## src/rtl/multicycle_ctrl_if.sv

```systemverilog
// Control/status bundle between the multi-cycle sequencer and its datapath plus unified memory.
// The master side is the sequencer; the slave side is the datapath/memory.
interface multicycle_ctrl_if;
  logic [5:0] op_code;
  logic       zero;
  logic       mem_ready;
  logic       mem_req;
  logic       mem_we;
  logic       iord;
  logic       ir_write;
  logic       pc_write;
  logic       pc_write_cond;
  logic       branch_not;
  logic [1:0] pc_src;
  logic       alu_src_a;
  logic [1:0] alu_src_b;
  logic [3:0] alu_op;
  logic       sign;
  logic       reg_write;
  logic       reg_dst;
  logic       mem_to_reg;
  logic       jal;
  logic       illegal;
  logic       bus_error;
  logic [3:0] state;

  modport master (
    input  op_code, zero, mem_ready,
    output mem_req, mem_we, iord, ir_write, pc_write, pc_write_cond, branch_not, pc_src,
           alu_src_a, alu_src_b, alu_op, sign, reg_write, reg_dst, mem_to_reg, jal,
           illegal, bus_error, state
  );

  modport slave (
    output op_code, zero, mem_ready,
    input  mem_req, mem_we, iord, ir_write, pc_write, pc_write_cond, branch_not, pc_src,
           alu_src_a, alu_src_b, alu_op, sign, reg_write, reg_dst, mem_to_reg, jal,
           illegal, bus_error, state
  );
endinterface

```

## src/rtl/multicycle_ctrl.sv

```systemverilog
// Moore sequencer for the multi-cycle MIPS core: FETCH/DECODE/EXEC/MEM/WB over a shared ALU
// and a unified memory with req/ready handshake and a per-access wait timeout.
module multicycle_ctrl #(
  parameter int MEM_TIMEOUT = 16
) (
  input logic             clk,
  input logic             rst_n,
  multicycle_ctrl_if.master bus
);

  typedef enum logic [3:0] {
    IDLE   = 4'd0,  FETCH  = 4'd1,  DECODE = 4'd2,  MEMADR = 4'd3,
    MEMRD  = 4'd4,  MEMWB  = 4'd5,  MEMWR  = 4'd6,  EXEC   = 4'd7,
    ALUWB  = 4'd8,  BRANCH = 4'd9,  JUMP   = 4'd10, ERROR  = 4'd15
  } stateT;

  typedef struct packed {
    logic       memReq;
    logic       memWe;
    logic       iord;
    logic       pcWrite;
    logic       pcWriteCond;
    logic       branchNot;
    logic [1:0] pcSrc;
    logic       aluSrcA;
    logic [1:0] aluSrcB;
    logic [3:0] aluOp;
    logic       sign;
    logic       regWrite;
    logic       regDst;
    logic       memToReg;
    logic       jal;
    logic       busError;
  } ctrlT;

  localparam logic [5:0] OP_R     = 6'b000000;
  localparam logic [5:0] OP_J     = 6'b000010;
  localparam logic [5:0] OP_JAL   = 6'b000011;
  localparam logic [5:0] OP_BEQ   = 6'b000100;
  localparam logic [5:0] OP_BNE   = 6'b000101;
  localparam logic [5:0] OP_ADDI  = 6'b001000;
  localparam logic [5:0] OP_ADDIU = 6'b001001;
  localparam logic [5:0] OP_SLTI  = 6'b001010;
  localparam logic [5:0] OP_SLTIU = 6'b001011;
  localparam logic [5:0] OP_ANDI  = 6'b001100;
  localparam logic [5:0] OP_ORI   = 6'b001101;
  localparam logic [5:0] OP_XORI  = 6'b001110;
  localparam logic [5:0] OP_LUI   = 6'b001111;
  localparam logic [5:0] OP_LW    = 6'b100011;
  localparam logic [5:0] OP_SW    = 6'b101011;

  localparam int CW = (MEM_TIMEOUT > 1) ? $clog2(MEM_TIMEOUT) : 1;

  stateT         stateR;
  stateT         nextState;
  ctrlT          ctrlR;
  logic [CW-1:0] waitCntR;
  logic          memWait;
  logic          timeout;
  logic          legalOp;
  logic          fetchDone;
  logic          unusedZero;

  function automatic logic isLegal(input logic [5:0] op);
    return op inside {OP_R, OP_J, OP_JAL, OP_BEQ, OP_BNE, OP_ADDI, OP_ADDIU, OP_SLTI,
                      OP_SLTIU, OP_ANDI, OP_ORI, OP_XORI, OP_LUI, OP_LW, OP_SW};
  endfunction

  // Control word presented while sitting in state st with the current instruction op.
  function automatic ctrlT mooreOut(input stateT st, input logic [5:0] op);
    ctrlT o;
    o = '0;
    case (st)
      FETCH: begin
        o.memReq  = 1'b1;
        o.aluSrcB = 2'b01;
        o.aluOp   = 4'b0011;
      end
      DECODE: begin
        o.aluSrcB = 2'b11;
        o.aluOp   = 4'b0011;
        o.sign    = 1'b1;
      end
      MEMADR: begin
        o.aluSrcA = 1'b1;
        o.aluSrcB = 2'b10;
        o.sign    = 1'b1;
        o.aluOp   = (op == OP_SW) ? 4'b1011 : 4'b0011;
      end
      MEMRD: begin
        o.memReq = 1'b1;
        o.iord   = 1'b1;
      end
      MEMWB: begin
        o.regWrite = 1'b1;
        o.memToReg = 1'b1;
      end
      MEMWR: begin
        o.memReq = 1'b1;
        o.memWe  = 1'b1;
        o.iord   = 1'b1;
      end
      EXEC: begin
        o.aluSrcA = 1'b1;
        o.aluSrcB = (op == OP_R) ? 2'b00 : 2'b10;
        case (op)
          OP_R:     o.aluOp = 4'b0010;
          OP_ADDI:  begin o.aluOp = 4'b1000; o.sign = 1'b1; end
          OP_ADDIU: o.aluOp = 4'b1001;
          OP_ANDI:  o.aluOp = 4'b1100;
          OP_ORI:   o.aluOp = 4'b1101;
          OP_XORI:  o.aluOp = 4'b1110;
          OP_SLTI:  begin o.aluOp = 4'b1010; o.sign = 1'b1; end
          OP_SLTIU: o.aluOp = 4'b0001;
          OP_LUI:   o.aluOp = 4'b1111;
          default:  o.aluOp = 4'b0000;
        endcase
      end
      ALUWB: begin
        o.regWrite = 1'b1;
        o.regDst   = (op == OP_R);
      end
      BRANCH: begin
        o.aluSrcA     = 1'b1;
        o.aluOp       = 4'b0100;
        o.pcWriteCond = 1'b1;
        o.pcSrc       = 2'b01;
        o.branchNot   = (op == OP_BNE);
      end
      JUMP: begin
        o.pcWrite  = 1'b1;
        o.pcSrc    = 2'b10;
        o.regWrite = (op == OP_JAL);
        o.jal      = (op == OP_JAL);
      end
      ERROR:   o.busError = 1'b1;
      default: o = '0;
    endcase
    return o;
  endfunction

  // zero only gates the PC enable inside the datapath; the sequencer never branches on it.
  assign unusedZero = bus.zero;

  assign legalOp   = isLegal(bus.op_code);
  assign memWait   = stateR inside {FETCH, MEMRD, MEMWR};
  assign fetchDone = (stateR == FETCH) && bus.mem_ready;
  // A ready arriving in the last allowed wait cycle still completes the access.
  assign timeout   = (MEM_TIMEOUT != 0) && memWait && !bus.mem_ready &&
                     (waitCntR == CW'(MEM_TIMEOUT - 1));

  // Next-state selection.
  always_comb begin
    nextState = stateR;
    case (stateR)
      IDLE:   nextState = FETCH;
      FETCH:  begin
        if (bus.mem_ready)  nextState = DECODE;
        else if (timeout)   nextState = ERROR;
        else                nextState = FETCH;
      end
      DECODE: begin
        if (!legalOp)                                  nextState = FETCH;
        else if (bus.op_code inside {OP_LW, OP_SW})    nextState = MEMADR;
        else if (bus.op_code inside {OP_BEQ, OP_BNE})  nextState = BRANCH;
        else if (bus.op_code inside {OP_J, OP_JAL})    nextState = JUMP;
        else                                           nextState = EXEC;
      end
      MEMADR: nextState = (bus.op_code == OP_LW) ? MEMRD : MEMWR;
      MEMRD:  begin
        if (bus.mem_ready)  nextState = MEMWB;
        else if (timeout)   nextState = ERROR;
        else                nextState = MEMRD;
      end
      MEMWR:  begin
        if (bus.mem_ready)  nextState = FETCH;
        else if (timeout)   nextState = ERROR;
        else                nextState = MEMWR;
      end
      EXEC:   nextState = ALUWB;
      MEMWB, ALUWB, BRANCH, JUMP: nextState = FETCH;
      ERROR:  nextState = ERROR;
      default: nextState = ERROR;
    endcase
  end

  // State register and the registered control word of the state being entered.
  always_ff @(posedge clk or negedge rst_n) begin
    if (!rst_n) begin
      stateR <= IDLE;
      ctrlR  <= '0;
    end else begin
      stateR <= nextState;
      ctrlR  <= mooreOut(nextState, bus.op_code);
    end
  end

  // Memory wait counter: restarts on every state change and on each completed access.
  always_ff @(posedge clk or negedge rst_n) begin
    if (!rst_n) begin
      waitCntR <= '0;
    end else if ((nextState != stateR) || bus.mem_ready) begin
      waitCntR <= '0;
    end else if (memWait) begin
      waitCntR <= waitCntR + CW'(1);
    end else begin
      waitCntR <= waitCntR;
    end
  end

  assign bus.mem_req       = ctrlR.memReq;
  assign bus.mem_we        = ctrlR.memWe;
  assign bus.iord          = ctrlR.iord;
  assign bus.ir_write      = fetchDone;
  assign bus.pc_write      = ctrlR.pcWrite || fetchDone;
  assign bus.pc_write_cond = ctrlR.pcWriteCond;
  assign bus.branch_not    = ctrlR.branchNot;
  assign bus.pc_src        = ctrlR.pcSrc;
  assign bus.alu_src_a     = ctrlR.aluSrcA;
  assign bus.alu_src_b     = ctrlR.aluSrcB;
  assign bus.alu_op        = ctrlR.aluOp;
  assign bus.sign          = ctrlR.sign;
  assign bus.reg_write     = ctrlR.regWrite;
  assign bus.reg_dst       = ctrlR.regDst;
  assign bus.mem_to_reg    = ctrlR.memToReg;
  assign bus.jal           = ctrlR.jal;
  assign bus.illegal       = (stateR == DECODE) && !legalOp;
  assign bus.bus_error     = ctrlR.busError;
  assign bus.state         = stateR;

endmodule
```

## src/flat_wrapper.sv

```systemverilog
// flat-port wrapper written by rule: the top's interface ports become plain ports
module multicycle_ctrl_flat 
#(
  parameter int MEM_TIMEOUT = 16
)
  (clk, rst_n, bus_op_code, bus_zero, bus_mem_ready, bus_mem_req, bus_mem_we, bus_iord, bus_ir_write, bus_pc_write, bus_pc_write_cond, bus_branch_not, bus_pc_src, bus_alu_src_a, bus_alu_src_b, bus_alu_op, bus_sign, bus_reg_write, bus_reg_dst, bus_mem_to_reg, bus_jal, bus_illegal, bus_bus_error, bus_state);
  multicycle_ctrl_if bus_i ();
  input logic clk;
  input logic rst_n;
  input wire logic [$bits(bus_i.op_code)-1:0] bus_op_code;
  input wire logic [$bits(bus_i.zero)-1:0] bus_zero;
  input wire logic [$bits(bus_i.mem_ready)-1:0] bus_mem_ready;
  output wire logic [$bits(bus_i.mem_req)-1:0] bus_mem_req;
  output wire logic [$bits(bus_i.mem_we)-1:0] bus_mem_we;
  output wire logic [$bits(bus_i.iord)-1:0] bus_iord;
  output wire logic [$bits(bus_i.ir_write)-1:0] bus_ir_write;
  output wire logic [$bits(bus_i.pc_write)-1:0] bus_pc_write;
  output wire logic [$bits(bus_i.pc_write_cond)-1:0] bus_pc_write_cond;
  output wire logic [$bits(bus_i.branch_not)-1:0] bus_branch_not;
  output wire logic [$bits(bus_i.pc_src)-1:0] bus_pc_src;
  output wire logic [$bits(bus_i.alu_src_a)-1:0] bus_alu_src_a;
  output wire logic [$bits(bus_i.alu_src_b)-1:0] bus_alu_src_b;
  output wire logic [$bits(bus_i.alu_op)-1:0] bus_alu_op;
  output wire logic [$bits(bus_i.sign)-1:0] bus_sign;
  output wire logic [$bits(bus_i.reg_write)-1:0] bus_reg_write;
  output wire logic [$bits(bus_i.reg_dst)-1:0] bus_reg_dst;
  output wire logic [$bits(bus_i.mem_to_reg)-1:0] bus_mem_to_reg;
  output wire logic [$bits(bus_i.jal)-1:0] bus_jal;
  output wire logic [$bits(bus_i.illegal)-1:0] bus_illegal;
  output wire logic [$bits(bus_i.bus_error)-1:0] bus_bus_error;
  output wire logic [$bits(bus_i.state)-1:0] bus_state;
  assign bus_i.op_code = bus_op_code;
  assign bus_i.zero = bus_zero;
  assign bus_i.mem_ready = bus_mem_ready;
  assign bus_mem_req = bus_i.mem_req;
  assign bus_mem_we = bus_i.mem_we;
  assign bus_iord = bus_i.iord;
  assign bus_ir_write = bus_i.ir_write;
  assign bus_pc_write = bus_i.pc_write;
  assign bus_pc_write_cond = bus_i.pc_write_cond;
  assign bus_branch_not = bus_i.branch_not;
  assign bus_pc_src = bus_i.pc_src;
  assign bus_alu_src_a = bus_i.alu_src_a;
  assign bus_alu_src_b = bus_i.alu_src_b;
  assign bus_alu_op = bus_i.alu_op;
  assign bus_sign = bus_i.sign;
  assign bus_reg_write = bus_i.reg_write;
  assign bus_reg_dst = bus_i.reg_dst;
  assign bus_mem_to_reg = bus_i.mem_to_reg;
  assign bus_jal = bus_i.jal;
  assign bus_illegal = bus_i.illegal;
  assign bus_bus_error = bus_i.bus_error;
  assign bus_state = bus_i.state;
  multicycle_ctrl #(.MEM_TIMEOUT(MEM_TIMEOUT)) u_core (.clk(clk), .rst_n(rst_n), .bus(bus_i));
endmodule
```

## config.mk

```make
export PLATFORM = ihp-sg13g2
export DESIGN_NAME = multicycle_ctrl_flat
export DESIGN_NICKNAME = d
export VERILOG_FILES = /design/src/rtl/multicycle_ctrl_if.sv /design/src/rtl/multicycle_ctrl.sv /design/src/flat_wrapper.sv
export SDC_FILE = /design/constraint.sdc
export NUM_CORES = 1
export LEC_CHECK = 0
export BUFFER_PORTS_ARGS = -buffer_cell sg13g2_buf_4
export CAP_MARGIN = 5
export CORE_MARGIN = 30
export CORE_UTILIZATION = 50
export CTS_CLUSTER_DIAMETER = 50
export DETAILED_ROUTE_END_ITERATION = 10
export GPL_ROUTABILITY_DRIVEN = 0
export PLACE_DENSITY = 0.73
export REMOVE_ABC_BUFFERS = 1
export SLEW_MARGIN = 40
export SYNTH_ARGS = -nofsm -noshare
export SYNTH_HDL_FRONTEND = slang
export SYNTH_SLANG_ARGS = --single-unit
```

## constraint.sdc

```tcl
create_clock -name clk -period 1.4 [get_ports clk]
set_input_delay 0.21 -clock clk [delete_from_list [all_inputs] [get_ports clk]]
set_output_delay 0.21 -clock clk [all_outputs]
set_load 0.02 [all_outputs]
```

==> qor.yml, run 1 <==
area_growth_pct: 33.2
cts_tree: "built"
antenna_cells: 0
max_freq_mhz: 666
timing.slew.headroom_pct: 89.8
setup_violations: 2
drv_fanout: 0
critPathKind: "reg -> out"
first_iter_violations: 95
grt_usage_pct: 4.68
yosysTopAreaCell: "dfrbpq_1"
grt_pass1_vias: 1547
nFillCells: 251
grt_pass1_wl_um: 9630
multi_input_area_um2: 1330
ys_seq_elements: 27
r2r_slack_ps: 0
yosys_warnings: 1
synth_area_um2: 2850
rows: 19
syn_area_per_cell_um2: 16.1
final_layout_size_suffix_gt1_share_pct: 28.3
die_w_um: 136
peakVddDrop_v: 0.00687
start_util_pct: 53.0
overflow: 0
ys_seq_area_share_pct: 46.4
io_buffers: 35
hold_path_class: "in -> reg"
vias_per_cell: 6.03
routed_wl_um: 6320
place_ws_ps: -165
drtPass1Iterations: 4
violations: "negative setup slack"
metal3WireLength_um: 2720
taps: 0
wl_metal4_um: 265
yosysUniqueCellTypes: 35
rsz0062_at_grt: "true"
worstPathArrival_ps: 1290
synth.top_cells.by_area: "dfrbpq_1 (46%), o21ai_1 (5.7%), nand2_1 (4.1%), nor2_1 (3.1%), nand3_1 (2.9%)"
r2r-start: "u_core.bus.state[3]"
htreeDepth: 2
hold_path_end: "u_core.bus.reg_dst"
cp-start-kind: "flip-flop"
coreArea_um2: 5380
vias: 1622
cap_violations: 0
cp-end-kind: "output pin"
total_power_mw: 3.12
drt-metal2-wl_um: 3330
num_io_pins: 37
min_period_ps: 1500
fin_nets: 280
hold_path_startpoint: "bus_op_code[5]"
total_leakage_power_nw: 125
finalHoldViolations: 0
cts.path.max_buffers: 2
cp_max_fo: 4
wl_per_cell_um: 23.5
critPathRequiredTime_ps: 1190
ant_nets: 0
whs_ps: 175
root_buffer: "buf_4"
die_h_um: 136
clk_latency_ps: 190
skew_ps: 3.70
synthCells: 177
drv_slew: 0
cts_buffers: 5
fin_ws_ps: -101
antenna_found_initial: 0
clk_pin_slew_ps: 50
dieArea_um2: 18400
grt_max_degree: 9
r2r-end: "u_core.waitCntR[0]"
r2r.worst_path.cells: 7
seqCellArea_um2: 1330
hold_depth: 2
setup_tns_ps: -170
status: "complete, but fails checks"
dpl.hpwl_um: 5110
cts.sinks: 27
synth_top_area_share_pct: 46.4
period_share_pct: 107
drc: 0
power_per_cell_area_nw_per_um2: 822
tightestPinTransition_ps: 257
final_util_pct: 70.6
[synth_stat cells, drive strengths merged]
cell type	n
and3	2
a21o	5
nand3b	1
nand3	9
nand2b	2
buf	11
and4	4
or4	2
and2	6
nor2b	7
nor3	9
a22oi	5
xor2	4
nor4	3
a221oi	3
a21oi	6
inv	11
xnor2	1
o21ai	18
or2	1
nand4	6
or3	2
nor2	15
dfrbpq	27
nand2	17
[metal layers]
metal	vias up	global-route usage [%]	part of all wire, %
Metal1	828	-	-
Metal2	739	12.4	53
Metal3	55	6.80	43
Metal4	0	0.227	4.2
Metal5	-	0	0
[repair_timing]
action	in CTS	in global routing
gates resized for setup	17	5
hold buffers	0	0
endpoints found under the setup margin	2	22
setup buffers	13	5
pin swaps	9	11
cloned	0	0
[critical path, stage by stage, from the launching register on]
cell,delay [ps]
dfrbpq_2,210
nor2_2,110
nand2_2,70
a221oi_1,180
buf_1,130
nand3b_1,90
nand2_2,70
o21ai_1,110
buf_4,130
[cells by family (layout without fill, tap and decap cells)]
family,after synthesis,after routing,synth area share (%)
simple gates,86,86,28.9
compound gates,37,37,13.3
flops,27,27,46.4
buf+inv,22,114,8.84
xor+xnor,5,5,2.54
[report_power, final]
group          internal, mW  switching, mW
registers              1.33         0.0709
logic                 0.633          0.820
clock network         0.134          0.141
total                  2.09           1.03
[worst max path at each step]
stage,from,cells past startpoint,endpoint
floorplan,u_core.bus.state[2],6,bus_pc_write
global placement,bus_op_code[1],8,u_core.bus.reg_write
detailed placement,bus_op_code[2],8,u_core.waitCntR[0]
CTS,u_core.bus.state[3],8,bus_pc_write
global route,u_core.bus.state[3],8,bus_pc_write
finish,u_core.bus.state[3],8,bus_pc_write
[cell type report]
class	instances	share of cell area (%)
Sequential cell	27	35.1
Clock buffer	5	1.91
Multi-Input combinational cell	128	35.1
Inverter	11	1.72
Clock inverter	1	0.143
Timing Repair Buffer	97	26.0
[placed cells by master, fill, tap and decap left out, types with 8 or more instances in the layout]
cell      instances
nand3_1           9
buf_4            40
buf_1            53
dfrbpq_1         21
inv_1             9
buf_2             8
o21ai_1          18
nor2_1           12
nand2_1          14
[through the flow]
stage,cell area (µm²),cells
floorplan,2660,166
global placement,3540,251
detailed placement,3540,251
CTS,3790,270
global route,3800,269
finish,3800,269
Note: power is estimated with default switching activity, not from simulation.
==> run 2: changes to the inputs <==
Settings changed: PLACE_DENSITY 0.73 to 0.86.
==> qor.yml, run 2 (same netlist as run 1, synthesis figures left out) <==
status: "complete, but fails checks"
violations: "negative setup slack"
fin_ws_ps: -74.8
taps: 0
final_common_cell: "buf_1"
antenna_cells: 0
ant_nets: 0
skew_ps: 2.87
cp_max_fo: 6
coreArea_um2: 5380
min_period_ps: 1470
timing.slew.headroom_pct: 90.5
slowest_stage: "dfrbpq_2"
die_h_um: 136
drv_slew: 0
final_area_um2: 3850
total_power_mw: 3.22
routed_wl_um: 6560
area_growth_pct: 34.9
final_layout_size_suffix_gt1_share_pct: 30.0
worstPathArrival_ps: 1260
cts.sinks: 27
path_cells: "nand4_1 -> buf_2 -> buf_1 -> or3_1 -> and4_1 -> nand2_2 -> o21ai_1 -> buf_4"
max_freq_mhz: 678
first_iter_violations: 89
r2r.worst_path.cells: 8
drv_fanout: 0
critPathKind: "reg -> out"
grt_pass1_vias: 1583
r2r_slack_ps: 50
cap_violations: 0
drt-metal2-wl_um: 3550
cts_tree: "built"
htreeDepth: 2
layout_common_cells: "buf_1 (52), buf_4 (40), dfrbpq_1 (20), o21ai_1 (18), nand2_1 (15)"
peakVddDrop_v: 0.00560
rows: 19
cts.path.max_buffers: 2
fin_nets: 284
r2r-start: "u_core.bus.state[3]"
clk_pin_slew_ps: 50
root_buffer: "buf_4"
finalHoldViolations: 0
dpl.hpwl_um: 5080
cp-end-kind: "output pin"
grt_usage_pct: 4.78
drc: 0
hold_depth: 2
hold_path_startpoint: "bus_op_code[4]"
die_w_um: 136
io_buffers: 35
grt_pass1_wl_um: 9840
setup_violations: 2
vias_per_cell: 5.82
slowest_delay_ps: 210
wl_per_cell_um: 24.0
dpl_cell_area_um2: 3560
overflow: 0
rsz0062_at_grt: "true"
drtPass1Iterations: 4
metal3WireLength_um: 2720
antenna_found_initial: 0
r2r-end: "u_core.bus.branch_not"
dieArea_um2: 18400
critPathRequiredTime_ps: 1190
grt_max_degree: 9
cts_buffers: 5
period_share_pct: 105
wl_metal4_um: 286
start_util_pct: 53.0
hold_path_class: "in -> reg"
total_leakage_power_nw: 120
tightestPinTransition_ps: 238
cp-start-kind: "flip-flop"
power_per_cell_area_nw_per_um2: 837
num_io_pins: 37
clk_latency_ps: 190
hold_path_end: "u_core.bus.reg_dst"
vias: 1589
[run 2: cell type report]
class	count	area (µm²)
fillers	269	1530
clock buffers	5	72.6
inverters	11	67.1
clock inverters	1	5.44
repair buffers	101	1040
multi-input cells	128	1330
flip-flops and latches	27	1340
[run 2: worst max path at each step]
stage	start	end	slack, ps	cells past startpoint
floorplan	u_core.bus.state[2]	bus_pc_write	-210	6
global placement	bus_op_code[2]	bus_pc_write	-30	8
detailed placement	bus_op_code[2]	u_core.waitCntR[2]	-60	8
CTS	u_core.bus.state[1]	bus_pc_write	-60	8
global route	u_core.waitCntR[3]	bus_pc_write	-180	8
finish	u_core.waitCntR[1]	bus_pc_write	-70	8
[run 2: timing repair]
| action | CTS | global route |
|---|---|---|
| hold buffers | 0 | 0 |
| setup endpoints to repair | 2 | 17 |
| cloned | 0 | 0 |
| gates resized for setup | 14 | 13 |
| setup buffers | 9 | 7 |
| pin swaps | 5 | 15 |
[run 2: metal layers]
metal	part of all wire (%)	GRT usage (%)
Metal2	54	12.5
Metal3	41	7.05
Metal4	4.4	0.227
Metal5	0	0
[run 2: report_power, final]
| part | switching, mW | internal (mW) |
|---|---|---|
| sequential | 0.0796 | 1.33 |
| clock | 0.147 | 0.134 |
| combinational | 0.835 | 0.698 |
[run 2: metrics by stage]
step,cells,util [%],setup slack [ps],setup TNS [ps],hold slack [ps]
after floorplan,166,-,-215,-381,270
after global placement,253,66.2,-30.3,-112,339
after detailed placement,253,66.2,-59.8,-377,346
after CTS,268,69.8,-60.4,-99.6,168
after global routing,273,71.6,-180,-436,169
final,273,71.6,-74.8,-137,178
[run 2: worst max-delay path: cells and delay by family, from the launching register on]
family | cells | cell delay (ps)
AOI/OAI and AO/OA | 1 | 100
buffers and inverters | 3 | 340
DFF | 1 | 210
and+or+nand+nor | 4 | 420
==> run 3: changes to the inputs <==
Settings changed: CTS_BUF_LIST set to sg13g2_buf_8.
==> qor.yml, run 3 (same netlist as run 1, synthesis figures left out) <==
root_buffer: "buf_8"
hold_path_class: "in -> reg"
cts_buffers: 5
coreArea_um2: 5380
whs_ps: 232
clk_latency_ps: 140
wl_per_cell_um: 24.5
path_cells: "nor2_2 -> buf_2 -> nor2_2 -> o21ai_1 -> and4_1 -> nand2_2 -> o21ai_1 -> buf_4"
taps: 0
status: "complete, but fails checks"
grt_pass1_wl_um: 10200
overflow: 0
power_per_cell_area_nw_per_um2: 853
multi_input_area_um2: 1330
critPathKind: "reg -> out"
grt_max_degree: 9
final_area_um2: 3980
dpl.hpwl_um: 5080
worstPathArrival_ps: 1220
layout_common_cells: "buf_1 (53), buf_4 (32), dfrbpq_1 (20), o21ai_1 (18)"
rows: 19
io_buffers: 35
final_common_cell: "buf_1"
clk_pin_slew_ps: 30
nFillCells: 264
rsz0062_at_grt: "true"
place_ws_ps: -59.8
first_iter_violations: 106
cts_tree: "built"
slowest_delay_ps: 210
cts.path.max_buffers: 2
cap_violations: 0
grt_pass1_vias: 1635
violations: "negative setup slack"
seqCellArea_um2: 1340
critPathRequiredTime_ps: 1190
vias: 1692
r2r-end: "u_core.bus.branch_not"
cp_max_fo: 4
dieArea_um2: 18400
die_w_um: 136
total_leakage_power_nw: 115
timing.slew.headroom_pct: 91.1
start_util_pct: 53.0
antenna_cells: 0
peakVddDrop_v: 0.00559
cp-end-kind: "output pin"
skew_ps: 1.21
finalHoldViolations: 0
num_io_pins: 37
htreeDepth: 2
dpl_cell_area_um2: 3560
min_period_ps: 1430
final_layout_size_suffix_gt1_share_pct: 30.7
period_share_pct: 102
grt_usage_pct: 4.97
area_growth_pct: 39.6
drtPass1Iterations: 4
ant_nets: 0
hold_path_end: "u_core.bus.reg_dst"
tightestPinTransition_ps: 223
cp-start-kind: "flip-flop"
r2r.worst_path.cells: 8
vias_per_cell: 6.11
hold_path_startpoint: "bus_op_code[4]"
drv_fanout: 0
fin_ws_ps: -26.6
antenna_found_initial: 0
max_freq_mhz: 701
drc: 0
r2r-start: "u_core.bus.state[3]"
slowest_stage: "dfrbpq_2"
r2r_slack_ps: 60
hold_depth: 2
fin_nets: 288
drv_slew: 0
die_h_um: 136
cts.sinks: 27
routed_wl_um: 6800
setup_violations: 1
## run 3: cell type report
cell class                 instances  area share, %
sequential                        27           33.5
multi-input combinational        128           33.5
timing repair buffer             105           28.2
clock buffer                       5           2.96
inverter                          11           1.64
clock inverter                     1          0.137
## run 3: worst max-delay path by stage
stage	start	end
floorplan	u_core.bus.state[2]	bus_pc_write
global placement	bus_op_code[2]	bus_pc_write
detailed placement	bus_op_code[2]	u_core.waitCntR[2]
CTS	u_core.bus.state[1]	bus_pc_write
global route	u_core.bus.state[3]	bus_pc_write
finish	u_core.bus.state[3]	bus_pc_write
## run 3: per-layer routing
metal   vias up  track usage, %  wire length, µm
Metal3       76            7.39             2810
Metal2      768            12.9             3620
Metal5        -               0                0
Metal4        0           0.227              370
Metal1      848               -                -
## run 3: through the flow
step	setup TNS [ps]	cells	util, %	total power, mW
final	-26.6	277	74.1	3.40
after global routing	-341	277	74.1	3.59
after CTS	-1.83	272	72.1	3.31
after detailed placement	-377	253	66.2	2.78
after global placement	-112	253	66.2	2.74
after floorplan	-381	166	-	2.11
## run 3: where the power goes
part           switching, mW  internal [mW]
Sequential            0.0805           1.33
Combinational          0.843          0.713
Clock                  0.163          0.265
## run 3: critical path, delay by kind of cell, from the launching register on
family	cells	cell delay, ps
AND/OR/NAND/NOR	4	420
flip-flops	1	210
buffers and inverters	2	220
AO/OA/AOI/OAI	2	210
## run 3: what timing repair did
item,CTS,global route
setup buffers,13,9
setup endpoints to repair,2,20
gates resized for setup,16,18
hold buffers,0,0
pin swaps,8,19
gates cloned,0,0
